**config.mk**
```make
export PLATFORM = asap7
export DESIGN_NAME = counter_ctrl_flat
export DESIGN_NICKNAME = d
export VERILOG_FILES = /design/src/rtl/counter_ctrl_if.sv /design/src/rtl/counter_ctrl.sv /design/src/flat_wrapper.sv
export SDC_FILE = /design/constraint.sdc
export NUM_CORES = 1
export LEC_CHECK = 0
export BUFFER_PORTS_ARGS = -buffer_cell BUFx4_ASAP7_75t_R
export CELL_PAD_IN_SITES_DETAIL_PLACEMENT = 1
export CELL_PAD_IN_SITES_GLOBAL_PLACEMENT = 2
export CORE_MARGIN = 0.75
export CORE_UTILIZATION = 25
export CORNER = TC
export DETAILED_ROUTE_END_ITERATION = 10
export PLACE_DENSITY_LB_ADDON = 0.1
export SLEW_MARGIN = 10
export SYNTH_ARGS = -nofsm -noshare
export SYNTH_HDL_FRONTEND = slang
export SYNTH_SLANG_ARGS = --single-unit
```
**constraint.sdc**
```tcl
# times in ps, capacitances in fF
create_clock -name sys_clk -period 695 [get_ports sys_clk]
set_input_delay 69.5 -clock sys_clk [delete_from_list [all_inputs] [get_ports sys_clk]]
set_output_delay 69.5 -clock sys_clk [all_outputs]
set_load 0.5 [all_outputs]
```
**src/rtl/counter_ctrl_if.sv**
```systemverilog
// Command/status bundle between a run controller and the logic that drives it.
// The master issues commands and configuration; the slave reports count and status.
interface counter_ctrl_if #(
   parameter int unsigned CNT_W = 4,
   parameter int unsigned PRE_W = 8
);
   logic             start;
   logic             stop;
   logic             pause;
   logic             auto_reload;
   logic [CNT_W-1:0] load_val;
   logic [PRE_W-1:0] prescale;
   logic [CNT_W-1:0] cnt;
   logic             busy;
   logic             done;
   logic             out;
   logic [1:0]       state;

   modport master (
      output start, stop, pause, auto_reload, load_val, prescale,
      input  cnt, busy, done, out, state
   );

   modport slave (
      input  start, stop, pause, auto_reload, load_val, prescale,
      output cnt, busy, done, out, state
   );
endinterface

```
**src/rtl/counter_ctrl.sv**
```systemverilog
// Run controller for a programmable up-counter: start/stop/pause sequencing,
// prescaled ticks, one-shot or auto-reload wrap, done pulse and toggle output.
module counter_ctrl #(
   parameter int unsigned CNT_W = 4,
   parameter int unsigned PRE_W = 8
) (
   input  logic          sys_clk,
   input  logic          sys_rst_n,
   counter_ctrl_if.slave bus
);

   typedef enum logic [1:0] {
      IDLE = 2'd0,
      RUN  = 2'd1,
      HOLD = 2'd2
   } state_t;

   state_t           state_q, state_d;
   logic [CNT_W-1:0] cnt_q, cnt_d;
   logic [CNT_W-1:0] term_q, term_d;
   logic [PRE_W-1:0] pre_lat_q, pre_lat_d;
   logic [PRE_W-1:0] pre_cnt_q, pre_cnt_d;
   logic             done_q, done_d;
   logic             out_q, out_d;
   logic             busy_q, busy_d;

   // State and datapath registers
   always_ff @(posedge sys_clk or negedge sys_rst_n) begin
      if (!sys_rst_n) begin
         state_q   <= IDLE;
         cnt_q     <= '0;
         term_q    <= '0;
         pre_lat_q <= '0;
         pre_cnt_q <= '0;
         done_q    <= 1'b0;
         out_q     <= 1'b0;
         busy_q    <= 1'b0;
      end else begin
         state_q   <= state_d;
         cnt_q     <= cnt_d;
         term_q    <= term_d;
         pre_lat_q <= pre_lat_d;
         pre_cnt_q <= pre_cnt_d;
         done_q    <= done_d;
         out_q     <= out_d;
         busy_q    <= busy_d;
      end
   end

   // Next-state: stop beats start beats pause; a HOLD release steps on the same edge
   always_comb begin
      state_d   = state_q;
      cnt_d     = cnt_q;
      term_d    = term_q;
      pre_lat_d = pre_lat_q;
      pre_cnt_d = pre_cnt_q;
      done_d    = 1'b0;
      out_d     = out_q;

      case (state_q)
         IDLE: begin
            if (bus.stop) begin
               cnt_d = '0;
            end else if (bus.start) begin
               term_d    = bus.load_val;
               pre_lat_d = bus.prescale;
               cnt_d     = '0;
               pre_cnt_d = '0;
               state_d   = RUN;
            end
         end
         RUN, HOLD: begin
            if (bus.stop) begin
               cnt_d     = '0;
               pre_cnt_d = '0;
               state_d   = IDLE;
            end else if (bus.start) begin
               term_d    = bus.load_val;
               pre_lat_d = bus.prescale;
               cnt_d     = '0;
               pre_cnt_d = '0;
               state_d   = RUN;
            end else if (bus.pause) begin
               state_d = HOLD;
            end else begin
               state_d = RUN;
               if (pre_cnt_q == pre_lat_q) begin
                  pre_cnt_d = '0;
                  if (cnt_q == term_q) begin
                     cnt_d  = '0;
                     done_d = 1'b1;
                     out_d  = ~out_q;
                     if (!bus.auto_reload) begin
                        state_d = IDLE;
                     end
                  end else begin
                     cnt_d = cnt_q + CNT_W'(1);
                  end
               end else begin
                  pre_cnt_d = pre_cnt_q + PRE_W'(1);
               end
            end
         end
         default: begin
            state_d = IDLE;
         end
      endcase

      busy_d = (state_d == RUN) || (state_d == HOLD);
   end

   assign bus.cnt   = cnt_q;
   assign bus.busy  = busy_q;
   assign bus.done  = done_q;
   assign bus.out   = out_q;
   assign bus.state = state_q;

endmodule

```
**src/flat_wrapper.sv**
```systemverilog
// flat-port wrapper written by rule: the top's interface ports become plain ports
module counter_ctrl_flat 
#(
   parameter int unsigned CNT_W = 4,
   parameter int unsigned PRE_W = 8
)
  (sys_clk, sys_rst_n, bus_start, bus_stop, bus_pause, bus_auto_reload, bus_load_val, bus_prescale, bus_cnt, bus_busy, bus_done, bus_out, bus_state);
  counter_ctrl_if #(.CNT_W(CNT_W), .PRE_W(PRE_W)) bus_i ();
  input  logic sys_clk;
  input  logic sys_rst_n;
  input wire logic [$bits(bus_i.start)-1:0] bus_start;
  input wire logic [$bits(bus_i.stop)-1:0] bus_stop;
  input wire logic [$bits(bus_i.pause)-1:0] bus_pause;
  input wire logic [$bits(bus_i.auto_reload)-1:0] bus_auto_reload;
  input wire logic [$bits(bus_i.load_val)-1:0] bus_load_val;
  input wire logic [$bits(bus_i.prescale)-1:0] bus_prescale;
  output wire logic [$bits(bus_i.cnt)-1:0] bus_cnt;
  output wire logic [$bits(bus_i.busy)-1:0] bus_busy;
  output wire logic [$bits(bus_i.done)-1:0] bus_done;
  output wire logic [$bits(bus_i.out)-1:0] bus_out;
  output wire logic [$bits(bus_i.state)-1:0] bus_state;
  assign bus_i.start = bus_start;
  assign bus_i.stop = bus_stop;
  assign bus_i.pause = bus_pause;
  assign bus_i.auto_reload = bus_auto_reload;
  assign bus_i.load_val = bus_load_val;
  assign bus_i.prescale = bus_prescale;
  assign bus_cnt = bus_i.cnt;
  assign bus_busy = bus_i.busy;
  assign bus_done = bus_i.done;
  assign bus_out = bus_i.out;
  assign bus_state = bus_i.state;
  counter_ctrl #(.CNT_W(CNT_W), .PRE_W(PRE_W)) u_core (.sys_clk(sys_clk), .sys_rst_n(sys_rst_n), .bus(bus_i));
endmodule
```
==> reports/results.tsv, run 1 <==
stage	metric	value	unit
placed_design	Post-DP HPWL	375	microns
global_route	number of global-route vias before repair	1628	
worst_setup_path	Critical Path Slowest Stage Cell	AO21x1	
global_route	grt total ovfl	0	
route	Routed WL	484	microns
worst_setup_path	Max Fanout on Critical Path	24	
logic_synthesis	Yosys cell types	30	
clocking	hold buffer count at CTS	0	
die	# IOs	27	
pwr	P_int	0.0934	mW
clocking	Worst-Skew Late Latency	50	ps
worst_setup_path	Reg2Reg Setup Slack	360	ps
route	Via Count	1622	
timing	Final Slew Violations	0	
worst_setup_path	CP arrival	379	ps
logic_synthesis	synth cell count leaders	DFFASRHQNx1, AO21x1, INVx1	
placed_design	IO buf count	26	
pwr	Power Density	4500	mW/mm^2
finish	Antenna Diode Count	0	
clocking	Post-CTS Setup Bufs	0	
finish	Layout area overhead	24.3	%
die	Initial Util	0.256	
finish	share of cells above drive strength 1	0.341	
pwr	Switching Share	0.320	
worst_setup_path	slowest stage delay, CP	99	ps
worst_setup_path	kind of critical path	reg -> reg	
route	Final ANT Viol Nets	0	
route	wl on M2	218	microns
route	drt first pass iters	2	
worst_setup_path	worst r2r src	u_core.bus.state[0]	
logic_synthesis	post-synth top area share	0.447	
logic_synthesis	Synth area leader	DFFASRHQNx1	
worst_setup_path	required time of the critical path	739	ps
timing	Worst-Margin Slew	207	ps
global_route	gr usage total	0.0478	
pwr	Clock power frac	0.290	
min_path	worst hold path type	in -> async	
timing	relative slew slack	0.353	
clocking	clock sinks	29	
global_route	pin count of the biggest net entering global routing	30	
worst_setup_path	WP buf/inv	0	
route	WL M3	226	microns
pwr	Max VDD drop	0.00111	V
worst_setup_path	Setup crit end	u_core.term_q[1]	
die	die height	11.4	microns
route	average wire per standard cell	1.66	microns
status	status	completed	
timing	Final min period	335	ps
timing	Fin. Hold Viols	0	
logic_synthesis	#FFs+latches synth	29	
pwr	Comb power frac	0.323	
route	M4 WL post-DR	27	microns
logic_synthesis	post-synthesis instance area	24.6	sq um
timing	hold slack	25.6	ps
clocking	Inserted Clock Buffers	5	
worst_setup_path	WP depth	5	
logic_synthesis	Ys Warns	1	
worst_setup_path	cell count of the worst reg-to-reg path	5	
die	core area	96.1	sq um
route	Remaining DRCs	0	
timing	setup TNS	0	ps
clocking	Longest Clk Path Bufs	2	
flow_run	MaxCap Viol Count	0	
logic_synthesis	most common cell in the netlist	DFFASRHQNx1	
timing	Peak Freq	2990	MHz
clocking	H-tree Lvls	2	
clocking	Root Buffer	BUFx2	
worst_setup_path	startpoint types	register	
clocking	CTS tree	done	
pwr	Psw	0.0439	mW
logic_synthesis	Seq/Total Area, Yosys	0.447	
die	row cnt	36	
timing	RSZ-0062 raised after global routing	false	
timing	setup violators final	0	
route	Via density	5.55	
route	Iter 0 DRT Violations	30	
logic_synthesis	synth top area cells	DFFASRHQNx1, AO21x1, NOR2x1, XNOR2x2, XOR2x2	
finish	Nets	237	
die	full die area	130	sq um
pwr	Power Total	0.137	mW
pwr	Static Leakage	21.0	nW
worst_setup_path	Crit. End Element	register	
worst_setup_path	crit path from	u_core.bus.state[0]	
logic_synthesis	syn_area_per_cell	0.150	sq um
logic_synthesis	Post-synth ARST share	1.00	
worst_setup_path	Cell Chain, Critical Path	XOR2x2, AND2x2, AO21x1, NOR2x1, AO21x1	
clocking	post-CTS sizing	0	
worst_setup_path	largest delay contributor family on the critical path	compound AO/OA/AOI/OAI gates	
global_route	first-pass GRT wire length	803	microns
timing	Final Cycle Share	0.481	
worst_setup_path	capture point of the worst reg-to-reg path	u_core.term_q[1]	
worst_setup_path	critical path's most frequent cell	AO21x1	
pwr	Seq pwr share	0.387	
clocking	clk slew on worst S/H paths	29	ps
timing	skew final	4.27	ps
placed_design	placer congestion estimate	0.522	
logic_synthesis	Post-Synthesis Cells	164	
logic_synthesis	Post-synth top flop	DFFASRHQNx1	
die	Die Width	11.4	microns
[power groups by stage]
stage / clock network [mW] / logic [mW] / registers (mW)
finish: 0.0399 / 0.0443 / 0.0531
detailed placement: 0 / 0.0447 / 0.0545
CTS: 0.0411 / 0.0448 / 0.0534
global placement: 0 / 0.0443 / 0.0546
floorplan: 0 / 0.0398 / 0.0529
global route: 0.0432 / 0.0469 / 0.0540
[placed cells by master, fill, tap and decap left out, drive strengths merged, types with 2 or more instances in the layout]
cell type,count
XOR2,6
OR4,3
XNOR2,9
OR3,9
AND2,4
NAND2,5
BUF,34
OAI22,3
OAI21,2
OR2,3
OA21,8
DFFASRHQN,29
NOR2,17
OA211,4
AO22,2
AO21,22
AND3,5
TIEHI,29
OR5,2
AND4,4
INV,18
[sequential cells by signal, indices dropped and copies added (netlist names)]
signal,count
u_core.bus.state,2
u_core.bus.done,1
u_core.term_q,4
u_core.bus.cnt,4
u_core.bus.out,1
u_core.bus.busy,1
u_core.pre_lat_q,8
u_core.pre_cnt_q,8
[how the worst min path moves through the flow]
stage | from | to | slack, ps
2_1_floorplan | sys_rst_n | u_core.bus.busy | 48
3_3_place_gp | u_core.bus.out | u_core.bus.out | 66
3_5_place_dp | u_core.bus.out | u_core.bus.out | 68
4_1_cts | sys_rst_n | u_core.bus.busy | 25
5_1_grt | sys_rst_n | u_core.bus.busy | 22
6_report | sys_rst_n | u_core.bus.busy | 26
[worst register-to-register path: stages (launching register included)]
cell and delay (ps):
DFFASRHQNx1 83, XOR2x2 52, AND2x2 27, AO21x1 99
NOR2x1 40, AO21x1 28
[layer usage]
layer	vias up	track usage	share of wire
M7	-	0	0
M6	0	0	0
M5	0	0.0147	0.025
M4	13	0.0189	0.056
M3	54	0.0890	0.47
M2	923	0.111	0.45
M1	632	-	-
[per-stage QoR]
step / util / worst slack (ps) / area, sq um / std cells
detailed placement: 0.308 / 365 / 29.6 / 284
global route: 0.318 / 348 / 30.5 / 292
CTS: 0.318 / 361 / 30.5 / 292
finish: 0.318 / 360 / 30.5 / 292
floorplan: - / 430 / 25.8 / 192
global placement: 0.308 / 375 / 29.6 / 284
[logic make-up after synthesis]
family,after synthesis,share of synthesized area
other,1,0.00178
AOI/OAI and AO/OA,43,0.185
buffers and inverters,24,0.0700
DFF,29,0.447
and+or+nand+nor,52,0.196
xor gates and xnor gates,15,0.0997
[final cells by class]
cell class / count / area [sq um]
multi-input combinational: 110 / 11.8
inverter: 18 / 0.787
tap: 72 / 2.10
sequential: 29 / 11.0
fill: 555 / 65.5
tie: 29 / 1.27
timing repair buffer: 26 / 2.65
clock buffer: 8 / 0.919
No activity file was read; power rests on OpenSTA's default activity.
==> run 2: changes to the inputs <==
==> constraint.sdc (replaced) <==
# times in ps, capacitances in fF
create_clock -name sys_clk -period 320 [get_ports sys_clk]
set_input_delay 32 -clock sys_clk [delete_from_list [all_inputs] [get_ports sys_clk]]
set_output_delay 32 -clock sys_clk [all_outputs]
set_load 0.5 [all_outputs]
==> reports/results.tsv, run 2 (same netlist as run 1, synthesis figures left out) <==
stage	metric	value	unit	change
status	status	completed		unchanged
clocking	CTS tree	done		unchanged
worst_setup_path	Cell Chain, Critical Path	XNOR2x1, AND4x2, AO21x2, AND4x2, AO22x2		was XOR2x2, AND2x2, AO21x1, NOR2x1, AO21x1
die	full die area	130	sq um	unchanged
min_path	worst hold path type	in -> async		unchanged
route	Final ANT Viol Nets	0		unchanged
timing	Final Slew Violations	0		unchanged
route	WL M3	238	microns	was 226 microns
clocking	Inserted Clock Buffers	5		unchanged
timing	setup violators final	0		unchanged
global_route	first-pass GRT wire length	798	microns	was 803 microns
clocking	clk slew on worst S/H paths	30	ps	was 29 ps
die	core area	96.1	sq um	unchanged
pwr	P_int	0.183	mW	was 0.0934 mW
pwr	Psw	0.0962	mW	was 0.0439 mW
worst_setup_path	slowest stage delay, CP	89	ps	was 99 ps
route	Iter 0 DRT Violations	32		was 30
clocking	Worst-Skew Late Latency	50	ps	about the same
route	Via Count	1601		was 1622
placed_design	placed cells	286		was 284
global_route	grt total ovfl	0		unchanged
timing	Final Cycle Share	0.899		was 0.481
route	wl on M2	222	microns	was 218 microns
placed_design	IO buf count	26		unchanged
die	# IOs	27		unchanged
placed_design	Post-DP HPWL	374	microns	was 375 microns
timing	Fin. Hold Viols	0		unchanged
flow_run	MaxCap Viol Count	0		unchanged
worst_setup_path	capture point of the worst reg-to-reg path	u_core.bus.cnt[3]		was u_core.term_q[1]
die	Die Width	11.4	microns	unchanged
finish	most frequent cells in the layout	DFFASRHQNx1, TIEHIx1, BUFx4		unchanged
global_route	number of global-route vias before repair	1593		was 1628
worst_setup_path	startpoint types	register		unchanged
pwr	Clock power frac	0.237		was 0.290
pwr	Max VDD drop	0.00196	V	was 0.00111 V
global_route	gr usage total	0.0480		was 0.0478
finish	Layout area overhead	24.0	%	was 24.3%
worst_setup_path	critical path's most frequent cell	AND4x2		was AO21x1
clocking	post-CTS sizing	0		unchanged
pwr	Seq pwr share	0.415		was 0.387
pwr	Power Density	9160	mW/mm^2	was 4500 mW/mm^2
timing	setup TNS	0	ps	unchanged
pwr	Comb power frac	0.349		was 0.323
timing	RSZ-0062 raised after global routing	false		unchanged
worst_setup_path	worst r2r src	u_core.pre_cnt_q[0]		was u_core.bus.state[0]
placed_design	placer congestion estimate	0.545		was 0.522
route	drt first pass iters	3		was 2
route	M4 WL post-DR	23	microns	was 27 microns
worst_setup_path	Crit. End Element	register		unchanged
worst_setup_path	required time of the critical path	352	ps	was 739 ps
route	average wire per standard cell	1.69	microns	was 1.66 microns
pwr	Switching Share	0.344		was 0.320
route	Via density	5.45		was 5.55
clocking	Longest Clk Path Bufs	2		unchanged
clocking	Root Buffer	BUFx2		unchanged
route	Remaining DRCs	0		unchanged
die	die height	11.4	microns	unchanged
finish	Antenna Diode Count	0		unchanged
global_route	pin count of the biggest net entering global routing	30		unchanged
timing	relative slew slack	0.745		was 0.353
worst_setup_path	kind of critical path	reg -> reg		unchanged
clocking	Post-CTS Setup Bufs	0		unchanged
die	Initial Util	0.256		unchanged
finish	Non-Filler Instances	294		was 292
worst_setup_path	cell count of the worst reg-to-reg path	5		unchanged
timing	Final min period	288	ps	was 335 ps
pwr	Static Leakage	20.9	nW	was 21.0 nW
timing	Peak Freq	3480	MHz	was 2990 MHz
route	Routed WL	497	microns	was 484 microns
finish	Nets	240		was 237
worst_setup_path	Critical Path Slowest Stage Cell	DFFASRHQNx1		was AO21x1
worst_setup_path	Reg2Reg Setup Slack	32	ps	was 360 ps
finish	biggest regs	u_core.pre_cnt_q (8), u_core.pre_lat_q (8)		unchanged
finish	Fillers	554		was 555
clocking	clock sinks	29		unchanged
worst_setup_path	CP arrival	320	ps	was 379 ps
worst_setup_path	Max Fanout on Critical Path	7		was 24
timing	skew final	4.93	ps	was 4.27 ps
clocking	H-tree Lvls	2		unchanged
finish	share of cells above drive strength 1	0.347		was 0.341
die	row cnt	36		unchanged
timing	Worst-Margin Slew	81.7	ps	was 207 ps
[run 2: layout make-up]
type / count / area, sq um / area share
Multi-Input combinational cell: 110 / 11.8 / 0.388
Sequential cell: 29 / 11.0 / 0.361
Timing Repair Buffer: 29 / 2.90 / 0.0952
Tap cell: 72 / 2.10 / 0.0689
Tie cell: 29 / 1.27 / 0.0416
Inverter: 18 / 0.787 / 0.0258
Clock buffer: 7 / 0.612 / 0.0201
[run 2: how the worst max path moves through the flow]
stage	from	endpoint	slack (ps)	cells past startpoint
after detailed placement	u_core.pre_cnt_q[0]	u_core.bus.cnt[3]	37	5
after CTS	u_core.pre_cnt_q[0]	u_core.bus.cnt[3]	31	5
final	u_core.pre_cnt_q[0]	u_core.bus.cnt[3]	32	5
after global placement	u_core.pre_cnt_q[0]	u_core.bus.cnt[3]	37	5
after global routing	u_core.bus.state[0]	u_core.term_q[2]	24	6
after floorplan	u_core.pre_cnt_q[3]	u_core.pre_cnt_q[7]	55	6
[run 2: what timing repair did]
| item | in CTS | in global routing |
|---|---|---|
| endpoints found under the hold margin | 29 | 0 |
| hold buffers | 1 | 0 |
| setup endpoints to repair | 0 | 0 |
[run 2: critical path, delay by kind of cell, from the launching register on]
family           cells  cell delay (ps)
XOR/XNOR             1               34
AO/OA/AOI/OAI        2               58
flip-flops           1               89
AND/OR/NAND/NOR      2               89
[run 2: metrics by stage]
stage | hold slack [ps] | power, mW | area [sq um] | utilization | setup WS (ps)
after detailed placement | 49.2 | 0.216 | 29.8 | 0.310 | 37.0
after CTS | 2.25 | 0.283 | 30.5 | 0.317 | 30.9
after global placement | 48.9 | 0.216 | 29.8 | 0.310 | 37.2
after global routing | 1.91 | 0.291 | 30.5 | 0.317 | 23.6
after floorplan | 10.8 | 0.201 | 25.8 | - | 55.1
final | 2.53 | 0.279 | 30.5 | 0.317 | 32.3
[run 2: per-layer routing]
layer / part of all wire / vias up / track usage
M6: 0 / 0 / 0
M7: 0 / - / 0
M5: 0.026 / 0 / 0.0147
M2: 0.45 / 908 / 0.110
M1: - / 637 / -
M4: 0.046 / 13 / 0.0177
M3: 0.48 / 43 / 0.0922
[run 2: power groups by stage]
stage	sequential (mW)	combinational [mW]	clock (mW)
2_1_floorplan	0.115	0.0864	0
3_3_place_gp	0.119	0.0969	0
3_5_place_dp	0.119	0.0976	0
4_1_cts	0.116	0.0982	0.0686
5_1_grt	0.117	0.103	0.0712
6_report	0.116	0.0973	0.0661
==> run 3: changes to the inputs <==
--- a/config.mk
+++ b/config.mk
@@ -12,6 +12,7 @@
 export CORE_UTILIZATION = 25
 export CORNER = TC
 export DETAILED_ROUTE_END_ITERATION = 10
+export HOLD_SLACK_MARGIN = 6.0
 export PLACE_DENSITY_LB_ADDON = 0.1
 export SLEW_MARGIN = 10
 export SYNTH_ARGS = -nofsm -noshare
==> reports/results.tsv, run 3 (same netlist as run 1, synthesis figures left out) <==
stage	metric	value	unit	change
status	status	completed		unchanged
min_path	worst hold path type	in -> reg		was in -> async
timing	setup violators final	0		unchanged
finish	biggest regs	u_core.pre_cnt_q (8), u_core.pre_lat_q (8)		unchanged
die	full die area	130	sq um	unchanged
clocking	Worst-Skew Late Latency	50	ps	about the same
pwr	Max VDD drop	0.00186	V	was 0.00196 V
worst_setup_path	cell count of the worst reg-to-reg path	5		unchanged
clocking	clock sinks	29		unchanged
worst_setup_path	Crit. End Element	register		unchanged
worst_setup_path	required time of the critical path	352	ps	about the same
min_path	Worst Hold Depth	3		
timing	Worst-Margin Slew	82.2	ps	was 81.7 ps
worst_setup_path	worst r2r src	u_core.pre_cnt_q[0]		unchanged
die	core area	96.1	sq um	unchanged
min_path	HP Start	bus_stop		
placed_design	dpl ws	37.0	ps	unchanged
clocking	CTS tree	done		unchanged
timing	Final Slew Violations	0		unchanged
placed_design	placed cells	286		unchanged
route	wl on M2	227	microns	was 222 microns
global_route	gr usage total	0.0488		was 0.0480
timing	setup TNS	0	ps	unchanged
finish	fin util	0.328		was 0.317
route	Via Count	1684		was 1601
timing	relative slew slack	0.743		was 0.745
timing	Fin. Hold Viols	0		unchanged
global_route	pin count of the biggest net entering global routing	25		was 30
route	Remaining DRCs	0		unchanged
route	WL M3	245	microns	was 238 microns
route	drt first pass iters	3		unchanged
min_path	WHS Endpoint	u_core.bus.state[1]		
finish	most frequent cells in the layout	DFFASRHQNx1, TIEHIx1, BUFx4		unchanged
route	Routed WL	502	microns	was 497 microns
clocking	H-tree Lvls	2		unchanged
die	Initial Util	0.256		unchanged
timing	skew final	4.55	ps	was 4.93 ps
die	row cnt	36		unchanged
finish	Non-Filler Instances	308		was 294
flow_run	MaxCap Viol Count	0		unchanged
clocking	Inserted Clock Buffers	5		unchanged
die	# IOs	27		unchanged
timing	RSZ-0062 raised after global routing	false		unchanged
timing	Peak Freq	3470	MHz	was 3480 MHz
finish	Antenna Diode Count	0		unchanged
die	Die Width	11.4	microns	unchanged
worst_setup_path	kind of critical path	reg -> reg		unchanged
clocking	Longest Clk Path Bufs	2		unchanged
worst_setup_path	startpoint types	register		unchanged
placed_design	placer congestion estimate	0.545		unchanged
global_route	first-pass GRT wire length	819	microns	was 798 microns
pwr	Power Density	8940	mW/mm^2	was 9160 mW/mm^2
pwr	Static Leakage	21.9	nW	was 20.9 nW
timing	Final Cycle Share	0.900		was 0.899
worst_setup_path	Reg2Reg Setup Slack	32	ps	about the same
route	Iter 0 DRT Violations	18		was 32
timing	Final min period	288	ps	about the same
finish	share of cells above drive strength 1	0.386		was 0.347
clocking	clk slew on worst S/H paths	29	ps	was 30 ps
die	die height	11.4	microns	unchanged
pwr	Power Total	0.282	mW	was 0.279 mW
clocking	Root Buffer	BUFx2		unchanged
route	average wire per standard cell	1.63	microns	was 1.69 microns
placed_design	Post-DP HPWL	374	microns	unchanged
clocking	Post-CTS Setup Bufs	0		unchanged
placed_design	IO buf count	26		unchanged
route	DR top layer	M5		unchanged
worst_setup_path	capture point of the worst reg-to-reg path	u_core.bus.cnt[3]		unchanged
worst_setup_path	Max Fanout on Critical Path	7		unchanged
global_route	grt total ovfl	0		unchanged
route	Via density	5.47		was 5.45
global_route	number of global-route vias before repair	1655		was 1593
route	Final ANT Viol Nets	0		unchanged
worst_setup_path	CP arrival	320	ps	about the same
timing	setup ws final	32.1	ps	was 32.3 ps
route	M4 WL post-DR	18	microns	was 23 microns
finish	Layout area overhead	28.2	%	was 24.0%
finish	Nets	254		was 240
-- run 3: metrics by stage --
step           hold slack (ps)  cell area (sq um)
3_5_place_dp              49.2               29.8
2_1_floorplan             10.8               25.8
4_1_cts                   14.0               31.5
3_3_place_gp              48.9               29.8
6_report                  16.8               31.5
5_1_grt                   14.8               31.5
-- run 3: where the power goes --
group | switching, mW | total [mW] | internal [mW]
sequential | 0.0174 | 0.116 | 0.0984
clock | 0.0364 | 0.0658 | 0.0294
combinational | 0.0427 | 0.100 | 0.0574
total | 0.0964 | 0.282 | 0.185
-- run 3: how the worst max path moves through the flow --
stage / start / end / slack [ps]
2_1_floorplan: u_core.pre_cnt_q[3] / u_core.pre_cnt_q[7] / 55
3_3_place_gp: u_core.pre_cnt_q[0] / u_core.bus.cnt[3] / 37
3_5_place_dp: u_core.pre_cnt_q[0] / u_core.bus.cnt[3] / 37
4_1_cts: u_core.pre_cnt_q[0] / u_core.bus.cnt[3] / 31
5_1_grt: u_core.bus.state[0] / u_core.term_q[2] / 24
6_report: u_core.pre_cnt_q[0] / u_core.bus.cnt[3] / 32
-- run 3: area by class of cell --
cell class / count / area [sq um]
Timing Repair Buffer: 43 / 3.92
Clock buffer: 7 / 0.612
Tie cell: 29 / 1.27
Tap cell: 72 / 2.10
Multi-Input combinational cell: 110 / 11.8
Fill cell: 571 / 64.6
Sequential cell: 29 / 11.0
Inverter: 18 / 0.787
-- run 3: critical path, stage by stage (launching register included) --
cell,delay (ps)
DFFASRHQNx1,89
XNOR2x1,34
AND4x2,45
AO21x2,31
AND4x2,44
AO22x2,27
-- run 3: metal layers --
layer | up-vias | global-route usage
M1 | 665 | -
M2 | 958 | 0.116
M3 | 48 | 0.0945
M4 | 13 | 0.0138
M5 | 0 | 0.0140
M6 | 0 | 0
M7 | - | 0
-- run 3: repair_timing --
item | CTS | global route
gates resized for setup | 0 | 0
hold buffers | 15 | 0
hold endpoints to repair | 41 | 0
